### src/rtl/seq_arb_burst_requester_pkg.sv
// Shared definitions for the round-robin grant-hold arbiter and its requester agents.
package seq_arb_burst_requester_pkg;

  localparam int NUM_REQS = 4;

  typedef enum logic [1:0] {
    IDLE  = 2'd0,
    REQ   = 2'd1,
    BURST = 2'd2
  } req_state_e;

endpackage

### src/rtl/seq_arb_burst_requester.sv
// Requester agent: takes one burst command, wins an arbiter lane, holds it
// until every beat has been transferred, and emits base+index beats.
module seq_arb_burst_requester
  import seq_arb_burst_requester_pkg::*;
#(
  parameter int DATA_W = 8,
  parameter int LEN_W  = 4
) (
  input  logic              clk,
  input  logic              reset,
  input  logic              cmd_val,
  output logic              cmd_rdy,
  input  logic [LEN_W-1:0]  cmd_len,
  input  logic [DATA_W-1:0] cmd_data,
  output logic              req,
  output logic              hold,
  input  logic              grant,
  output logic              out_val,
  output logic [DATA_W-1:0] out_data,
  output logic              out_last
);

  req_state_e        state_q, state_d;
  logic [LEN_W-1:0]  count_q, count_d;
  logic [LEN_W-1:0]  len_q, len_d;
  logic [DATA_W-1:0] base_q, base_d;
  logic              is_last;

  assign is_last  = (count_q == len_q - LEN_W'(1));
  assign out_val  = req & grant;
  assign out_last = out_val & is_last;
  assign out_data = base_q + DATA_W'(count_q);

  // NOTE: every always_comb output gets a default before the case, so no
  // path leaves a signal unassigned and no latch is inferred.
  always_comb begin
    state_d = state_q;
    count_d = count_q;
    len_d   = len_q;
    base_d  = base_q;
    cmd_rdy = 1'b0;
    req     = 1'b0;
    hold    = 1'b0;
    case (state_q)
      IDLE: begin
        cmd_rdy = 1'b1;
        if (cmd_val) begin
          len_d   = (cmd_len == '0) ? LEN_W'(1) : cmd_len;
          base_d  = cmd_data;
          count_d = '0;
          state_d = REQ;
        end
      end
      REQ, BURST: begin
        // hold only once the lane is ours, so the first cycle lets the arbiter choose
        req  = 1'b1;
        hold = (state_q == BURST);
        if (grant) begin
          if (is_last) begin
            state_d = IDLE;
          end else begin
            count_d = count_q + LEN_W'(1);
            state_d = BURST;
          end
        end
      end
      default: state_d = IDLE;
    endcase
  end

  // NOTE: sequential state uses non-blocking assignments so every register
  // samples the pre-edge values regardless of statement order.
  always_ff @(posedge clk or negedge reset) begin
    if (!reset) begin
      state_q <= IDLE;
      count_q <= '0;
      len_q   <= '0;
      base_q  <= '0;
    end else begin
      state_q <= state_d;
      count_q <= count_d;
      len_q   <= len_d;
      base_q  <= base_d;
    end
  end

endmodule

### config.mk
export PLATFORM = ihp-sg13g2
export DESIGN_NAME = seq_arb_burst_requester
export DESIGN_NICKNAME = d
export VERILOG_FILES = /design/src/rtl/seq_arb_burst_requester_pkg.sv /design/src/rtl/seq_arb_burst_requester.sv
export SDC_FILE = /design/constraint.sdc
export NUM_CORES = 1
export LEC_CHECK = 0
export ABC_AREA = 0
export BUFFER_PORTS_ARGS = -buffer_cell sg13g2_buf_2
export CORE_AREA = 18 18 81 84
export DETAILED_ROUTE_END_ITERATION = 8
export DIE_AREA = 0 0 99 102
export PLACE_DENSITY = 0.76
export SLEW_MARGIN = 20
export SYNTH_ARGS = -nofsm -noshare
export SYNTH_HDL_FRONTEND = slang
export SYNTH_SLANG_ARGS = --single-unit
### constraint.sdc
create_clock -name clk -period 2.08 [get_ports clk]
set_input_delay 0.312 -clock clk [delete_from_list [all_inputs] [get_ports clk]]
set_output_delay 0.312 -clock clk [all_outputs]
set_load 0.02 [all_outputs]
==> metrics.csv, run 1 <==
metric,value,unit
dp_hpwl,3.00,mm
clk_path_buf_depth,2,
die-area,10100,µm²
ys_ff_latch,18,
fin_crit_sh,88.1,%
synth_warnings,1,
synth_most_common_cell,dfrbpq_1,
cp.arrival,1.52,ns
worstPathRequired,1.77,ns
syn_inst,120,
dp.cells,149,
fin_skew,0.00735,ns
grt_max_degree,9,
fin_ws,0.248,ns
cts_resized,0,
nNetsFinal,172,
yosysUniqueCellTypes,25,
tightest_slew,0.325,ns
postLayoutCellArea,2330,µm²
reg2reg_from,state_q[1]$_DFFE_PN0P_,
root_buffer,buf_2,
area.growth.synth_to_final,12.8,%
fmax,0.546,GHz
clkSinkCount,18,
crit_path_end_kind,output port,
yosys-top-cells-count,"dfrbpq_1 (18), mux2_1 (14), nand2_1 (9), xnor2_1 (9)",
overflow,0,
placed_area,2280,µm²
endpoint,out_data[7],
slew_headroom,87.1,%
numCtsBuffers,5,
routed_wl,3.72,mm
outcome,"complete, no violations",
rr_endpoint,len_q[0]$_DFFE_PN0P_,
grt_pass1_vias,985,
diodes,0,
min_path_type,flop to flop,
core,4010,µm²
synth_top_area_share,42.7,%
path_max_fanout,7,
clkLatencyLatePin,0.18,ns
regToRegSetupSlack,0.78,ns
ys_seq_area_share,42.7,%
initial_core_util,51.5,%
gp_congestion,0.498,
post-place-ws,0.444,ns
final_cells,156,
layout_min_cycle_time,1.83,ns
first_pass_iters,4,
io_pins,29,
cts_tree,built,
portBuffers,28,
rows,17,
synth.net_count,136,
drive_gt1_share,22.4,%
cts_max_level,2,
postCtsSetupRepairBufs,0,
die_x,99,µm
rsz0062_at_grt,false,
final.fill_count,228,
drv_slew,0,
die_h,102,µm
synth_top_area_cell,dfrbpq_1,
nWellTaps,0,
drt-wirelength-per-cell,23.9,µm
drtIter0Drc,73,
syn_area,2070,µm²
grt_pass1_wl,6.21,mm
fin_tns_setup,0,ns
clk_pin_slew,0.06,ns
grt_usage,5.66,%
drv_fanout,0,
start_kind,flop,
antenna_found_initial,0,
setup_viol,0,
crit_start,count_q[0]$_DFFE_PN0P_,
hold_viol_final,0,
synthFlopType,dfrbpq_1,
via_count,947,
crit_type,flop to output port,
hold_buffers,0,
maxCapViolCount,0,
drt.antenna.violating_nets,0,
via_per_inst,6.07,
synthTopCellsByArea,"dfrbpq_1 (43%), mux2_1 (12%), xnor2_1 (6.3%)",
remaining_drc_errors,0,
syn_area_per_cell,17.2,µm²
reg2reg_depth,5,
==> critical path: stages (launching register included) <==
cell      delay (ns)
dfrbpq_1        0.22
buf_1           0.15
a21o_1          0.15
a221oi_1        0.09
nor3_1          0.30
nand4_1         0.21
xnor2_1         0.12
buf_2           0.10
==> worst min path at each step <==
stage	depth (start not counted)	endpoint	slack, ns	start
4_1_cts	1	state_q[0]$_DFFE_PN0P_	0.31	state_q[1]$_DFFE_PN0P_
3_5_place_dp	1	state_q[0]$_DFFE_PN0P_	0.29	state_q[1]$_DFFE_PN0P_
5_1_grt	3	len_q[0]$_DFFE_PN0P_	0.30	cmd_len[0]
6_report	1	state_q[0]$_DFFE_PN0P_	0.30	state_q[1]$_DFFE_PN0P_
2_1_floorplan	1	state_q[0]$_DFFE_PN0P_	0.26	state_q[1]$_DFFE_PN0P_
3_3_place_gp	1	state_q[0]$_DFFE_PN0P_	0.27	state_q[1]$_DFFE_PN0P_
==> cell type report <==
class,count,area [µm²],share of cell area (%)
Multi-Input combinational cell,89,1050,45.1
Sequential cell,18,882,37.8
Timing Repair Buffer,34,298,12.8
Clock buffer,5,45.4,1.95
Inverter,8,43.5,1.87
Clock inverter,2,10.9,0.467
==> cell usage in the layout, fill, tap and decap left out <==
cell type / netlist / routed
a21o_1: 7 / 7
a21oi_1: 8 / 8
a21oi_2: 1 / 1
a221oi_1: 1 / 1
a22oi_1: 3 / 3
and2_1: 3 / 3
and3_1: 2 / 2
buf_1: 0 / 6
buf_2: 2 / 33
dfrbpq_1: 18 / 18
inv_1: 8 / 10
mux2_1: 14 / 14
mux2_2: 1 / 1
nand2_1: 9 / 9
nand2b_1: 2 / 2
nand3_1: 3 / 3
nand4_1: 2 / 2
nor2_1: 5 / 5
nor2b_1: 3 / 3
nor3_1: 3 / 3
o21ai_1: 6 / 6
or2_1: 1 / 1
or3_1: 1 / 1
xnor2_1: 9 / 9
xor2_1: 5 / 5
==> flip-flops by register name, indices dropped and copies added (netlist names) <==
register	count
state_q	2
count_q	4
len_q	4
base_q	8
==> cell families after synthesis <==
kind of cell           after synthesis  synth area share [%]
flip-flops                          18                  42.7
AO/OA/AOI/OAI                       26                  13.4
AND/OR/NAND/NOR                     34                  14.4
XOR/XNOR                            14                  9.83
buffers and inverters               13                  6.41
multiplexers                        15                  13.3
==> metrics by stage <==
step	util [%]	hold WS, ns
3_5_place_dp	56.7	0.293
5_1_grt	58.1	0.297
2_1_floorplan	-	0.261
6_report	58.1	0.302
4_1_cts	58.1	0.307
3_3_place_gp	56.7	0.271
==> routing by layer <==
layer   part of all wire, %  routed length (µm)  GRT usage (%)
Metal4                 0.89                  33              0
Metal5                    0                   0              0
Metal2                   58                2170           15.0
Metal3                   41                1520           8.29
Power of run 1 is left out: the tool's default activity adds up to more than one toggle a clock period on the data nets, which glitch-free logic cannot reach.
==> run 2: changes to the inputs <==
--- a/config.mk
+++ b/config.mk
@@ -8,6 +8,7 @@
 export ABC_AREA = 0
 export BUFFER_PORTS_ARGS = -buffer_cell sg13g2_buf_2
 export CORE_AREA = 18 18 81 84
+export CTS_BUF_LIST = sg13g2_buf_4 sg13g2_buf_8 sg13g2_buf_16
 export DETAILED_ROUTE_END_ITERATION = 8
 export DIE_AREA = 0 0 99 102
 export PLACE_DENSITY = 0.76
==> run 2 against run 1 <==
Utilization grew 0.68 points. Die area is the same. Via count shrank 0.11%.
==> metrics.csv, run 2 (synthesized netlist as in run 1, its figures left out) <==
metric,value,unit,change
whs_path_depth,1,,unchanged
rr_endpoint,len_q[0]$_DFFE_PN0P_,,
min_path_type,flop to flop,,
core,4010,µm²,unchanged
regMostFlops,base_q,,
via_count,946,,-0.11%
cts_tree,built,,
rsz0062_at_grt,false,,
maxCapViolCount,0,,unchanged
start_kind,flop,,
numCtsBuffers,5,,unchanged
reg2reg_depth,5,,unchanged
initial_core_util,51.5,%,unchanged
setup_viol,0,,unchanged
fin_ws,0.252,ns,+0.00345 ns
post-place-ws,0.444,ns,unchanged
hold-path-endpoint,state_q[0]$_DFFE_PN0P_,,
largest_reg_flops,8,,unchanged
drive_gt1_share,22.4,%,unchanged
diodes,0,,unchanged
fin_hold_ws,0.294,ns,-0.00789 ns
grt_pass1_vias,980,,-0.51%
die_h,102,µm,unchanged
rows,17,,unchanged
cp.arrival,1.52,ns,about the same
reg2reg_from,state_q[0]$_DFFE_PN0P_,,
nWellTaps,0,,unchanged
crit_path_end_kind,output port,,
postCtsSetupRepairBufs,0,,unchanged
first_pass_iters,4,,unchanged
dp_hpwl,3.00,mm,unchanged
path_max_fanout,7,,unchanged
drtIter0Drc,55,,-25%
hold_start,state_q[1]$_DFFE_PN0P_,,
grtUsagemetal4,0,%,unchanged
use_metal3,8.29,%,unchanged
metal2_usage,15.1,%,+0.047 points
hold_buffers,0,,unchanged
clkSinkCount,18,,unchanged
cts_max_level,2,,unchanged
area.growth.synth_to_final,14.1,%,
fmax,0.547,GHz,+0.19%
grt-busiest-layer,Metal2,,
clkLatencyLatePin,0.18,ns,about the same
via_per_inst,6.06,,-0.11%
max_stage_delay,0.30,ns,about the same
grt_pass1_wl,6.23,mm,+0.24%
regToRegSetupSlack,0.77,ns,about the same
io_pins,29,,unchanged
tightest_slew,0.325,ns,+0.000214 ns
overflow,0,,unchanged
crit_slowest_cell,nor3_1,,
clk_path_buf_depth,2,,unchanged
hold_viol_final,0,,unchanged
portBuffers,28,,unchanged
final_common_cell,buf_2,,
grt_usage,5.67,%,+0.010 points
outcome,"complete, no violations",,
antenna_found_initial,0,,unchanged
drv_slew,0,,unchanged
die-area,10100,µm²,unchanged
drv_fanout,0,,unchanged
clk_pin_slew,0.04,ns,-0.02 ns
grt_max_degree,9,,unchanged
nNetsFinal,172,,unchanged
fin_crit_sh,87.9,%,-0.17 points
routed_wl,3.74,mm,+0.32%
path_cells,"buf_1, a21o_1, a221oi_1, nor3_1, nand4_1, xnor2_1, buf_2",,
root_buffer,buf_4,,
remaining_drc_errors,0,,unchanged
fin_skew,0.00427,ns,-0.00308 ns
fin_tns_setup,0,ns,unchanged
crit_type,flop to output port,,
gp_congestion,0.498,,unchanged
worstPathRequired,1.77,ns,about the same
slew_headroom,87.0,%,about the same
largestRegisters,"base_q: 8 flops, count_q: 4 flops, len_q: 4 flops",,
mostFrequentLayoutCells,"buf_2 (28), dfrbpq_1 (18), mux2_1 (14), inv_1 (10)",,
cts_resized,0,,unchanged
die_x,99,µm,unchanged
drt-wirelength-per-cell,23.9,µm,+0.32%
layout_min_cycle_time,1.83,ns,-0.00345 ns
drt.antenna.violating_nets,0,,unchanged
[run 2: cell count changes in the layout (fill, tap and decap cells not counted)]
cell / change
buf_4: +5
buf_2: -5
[run 2: cell type report]
| type | instances | area [µm²] |
|---|---|---|
| sequential | 18 | 882 |
| timing repair buffer | 34 | 298 |
| clock inverter | 2 | 10.9 |
| inverter | 8 | 43.5 |
| fill | 222 | 1650 |
| clock buffer | 5 | 72.6 |
| multi-input combinational | 89 | 1050 |
[run 2: worst max-delay path: cells and delay by family (launching register included)]
| kind | cells | cell delay (ns) |
|---|---|---|
| flip-flops | 1 | 0.21 |
| XOR/XNOR | 1 | 0.12 |
| AO/OA/AOI/OAI | 2 | 0.24 |
| AND/OR/NAND/NOR | 2 | 0.51 |
| buffers and inverters | 2 | 0.25 |
[run 2: metrics by stage]
step           instances  utilization [%]  instance area, µm²
2_1_floorplan        120                -                2070
3_3_place_gp         149             56.7                2280
3_5_place_dp         149             56.7                2280
4_1_cts              156             58.8                2360
5_1_grt              156             58.8                2360
6_report             156             58.8                2360
[run 2: how the worst max path moves through the flow]
stage                                 from          end  depth (start not counted)  slack [ns]
detailed placement  count_q[0]$_DFFE_PN0P_  out_data[7]                          7        0.44
finish              count_q[0]$_DFFE_PN0P_  out_data[7]                          7        0.25
global route        count_q[0]$_DFFE_PN0P_  out_data[7]                          7        0.07
floorplan           count_q[0]$_DFFE_PN0P_  out_data[7]                          6        0.76
CTS                 count_q[0]$_DFFE_PN0P_  out_data[7]                          7        0.23
global placement    count_q[0]$_DFFE_PN0P_  out_data[7]                          7        0.57
[run 2: layer usage]
layer	wire, µm	part of all wire, %
Metal5	0	0
Metal4	71	1.9
Metal3	1540	41
Metal2	2120	57
Power of run 2 is left out for the same reason.
==> run 3: changes to the inputs <==
--- a/config.mk
+++ b/config.mk
@@ -7,11 +7,14 @@
 export LEC_CHECK = 0
 export ABC_AREA = 0
 export BUFFER_PORTS_ARGS = -buffer_cell sg13g2_buf_2
-export CORE_AREA = 18 18 81 84
+export CELL_PAD_IN_SITES_DETAIL_PLACEMENT = 1
+export CELL_PAD_IN_SITES_GLOBAL_PLACEMENT = 1
+export CORE_MARGIN = 20
+export CORE_UTILIZATION = 46
 export CTS_BUF_LIST = sg13g2_buf_4 sg13g2_buf_8 sg13g2_buf_16
 export DETAILED_ROUTE_END_ITERATION = 8
-export DIE_AREA = 0 0 99 102
-export PLACE_DENSITY = 0.76
+export PLACE_DENSITY = 0.83
+export REMOVE_ABC_BUFFERS = 1
 export SLEW_MARGIN = 20
 export SYNTH_ARGS = -nofsm -noshare
 export SYNTH_HDL_FRONTEND = slang
==> run 3 against run 2 <==
Critical path type unchanged. Sequential share of layout area unchanged. First-iteration DRC count rose by 25%. Die area grew 13%. Clock-buffer cell count unchanged. Largest cell class unchanged. Cell count stayed put. Cell area is the same. Register-to-register slack better by 0.03 ns. Routed wire length rose by 10%. Critical path depth is 1 lower.
==> metrics.csv, run 3 (synthesized netlist as in run 1, its figures left out) <==
metric,value,unit,change
clk_pin_slew,0.04,ns,about the same
area.growth.synth_to_final,14.1,%,unchanged
grt_max_degree,9,,unchanged
fin_skew,0.00337,ns,-0.000904 ns
crit_type,flop to output port,,
largestRegisters,"base_q: 8 flops, count_q: 4 flops, len_q: 4 flops",,
largest_reg_flops,8,,unchanged
tightest_slew,0.289,ns,-0.0357 ns
clkLatencyLatePin,0.19,ns,about the same
dp_hpwl,3.23,mm,+7.9%
rsz0062_at_grt,false,,
grtUsagemetal4,0,%,unchanged
grt-busiest-layer,Metal2,,
core,4290,µm²,+6.9%
path_max_fanout,8,,+1
clk_path_buf_depth,2,,unchanged
slew_headroom,88.5,%,+1.4 points
fin_ws,0.430,ns,+0.179 ns
maxCapViolCount,0,,unchanged
hold_viol_final,0,,unchanged
cp.arrival,1.34,ns,-0.18 ns
post-place-ws,0.653,ns,+0.210 ns
clkSinkCount,18,,unchanged
worstPathRequired,1.77,ns,about the same
drt.antenna.violating_nets,0,,unchanged
gp_congestion,0.507,,+1.9%
die_x,107,µm,+8.1%
placed_area,2280,µm²,unchanged
remaining_drc_errors,0,,unchanged
mostFrequentLayoutCells,"buf_2 (28), dfrbpq_1 (18), mux2_1 (14), inv_1 (10)",,
first_pass_iters,2,,-2
drive_gt1_share,22.4,%,unchanged
setup_viol,0,,unchanged
grt_pass1_vias,978,,-0.20%
via_per_inst,6.01,,-0.85%
via_count,938,,-0.85%
final_common_cell,buf_2,,
start_kind,flop,,
routed_wl,4.11,mm,+10%
cts_max_level,2,,unchanged
numCtsBuffers,5,,unchanged
min_path_type,flop to flop,,
portBuffers,28,,unchanged
initial_core_util,48.2,%,-3.3 points
grt_usage,5.30,%,-0.38 points
postLayoutCellArea,2360,µm²,unchanged
metal2_usage,15.1,%,-0.037 points
drtIter0Drc,69,,+25%
nWellTaps,0,,unchanged
fin_crit_sh,79.3,%,-8.6 points
layout_min_cycle_time,1.65,ns,-0.179 ns
outcome,"complete, no violations",,
rows,17,,unchanged
cts_resized,0,,unchanged
fmax,0.606,GHz,+11%
hold_buffers,0,,unchanged
drv_slew,0,,unchanged
cts_tree,built,,
die_h,107,µm,+4.9%
nNetsFinal,172,,unchanged
use_metal3,7.18,%,-1.1 points
io_pins,29,,unchanged
crit_path_end_kind,output port,,
grt_pass1_wl,6.49,mm,+4.2%
die-area,11500,µm²,+13%
fin_tns_setup,0,ns,unchanged
overflow,0,,unchanged
postCtsSetupRepairBufs,0,,unchanged
drv_fanout,0,,unchanged
diodes,0,,unchanged
antenna_found_initial,0,,unchanged
root_buffer,buf_4,,
regMostFlops,base_q,,
final_cells,156,,unchanged
drt-wirelength-per-cell,26.4,µm,+10%
dp.cells,149,,unchanged
[run 3: cell counts in the layout (fill, tap and decap cells not counted)]
Identical to the previous run, type by type.
[run 3: worst paths after layout]
path | from | end | slack [ns] | depth (start not counted)
max reg2reg | count_q[1]$_DFFE_PN0P_ | count_q[0]$_DFFE_PN0P_ | 0.80 | 5
min | state_q[1]$_DFFE_PN0P_ | state_q[0]$_DFFE_PN0P_ | 0.29 | 1
min reg2reg | state_q[1]$_DFFE_PN0P_ | state_q[0]$_DFFE_PN0P_ | 0.29 | 1
max | count_q[3]$_DFFE_PN0P_ | out_data[7] | 0.43 | 6
min in group asynchronous | reset | base_q[5]$_DFFE_PN0P_ | 0.31 | 1
max in group asynchronous | reset | count_q[1]$_DFFE_PN0P_ | 1.46 | 2
[run 3: per-stage QoR]
| stage | hold slack, ns | util, % |
|---|---|---|
| global route | 0.297 | 55.0 |
| detailed placement | 0.285 | 53.1 |
| global placement | 0.276 | 53.1 |
| finish | 0.293 | 55.0 |
| CTS | 0.297 | 55.0 |
| floorplan | 0.261 | - |
[run 3: area by class of cell]
type                       count  area [µm²]
fill                         294        1930
multi-input combinational     89        1050
sequential                    18         882
clock buffer                   5        72.6
inverter                       8        43.5
timing repair buffer          34         298
clock inverter                 2        10.9
[run 3: routing by layer]
metal | routed length [µm] | vias to the layer above
Metal3 | 1580 | 10
Metal5 | 0 | -
Metal2 | 2490 | 429
Metal4 | 38 | 0
Metal1 | - | 499
[run 3: critical path: stages, from the launching register on]
cell and delay, ns:
dfrbpq_1 0.28, a21o_1 0.12, a221oi_1 0.07, nor3_1 0.27, nand4_1 0.19, xnor2_1 0.12, buf_2 0.10
Power of run 3 is left out for the same reason.
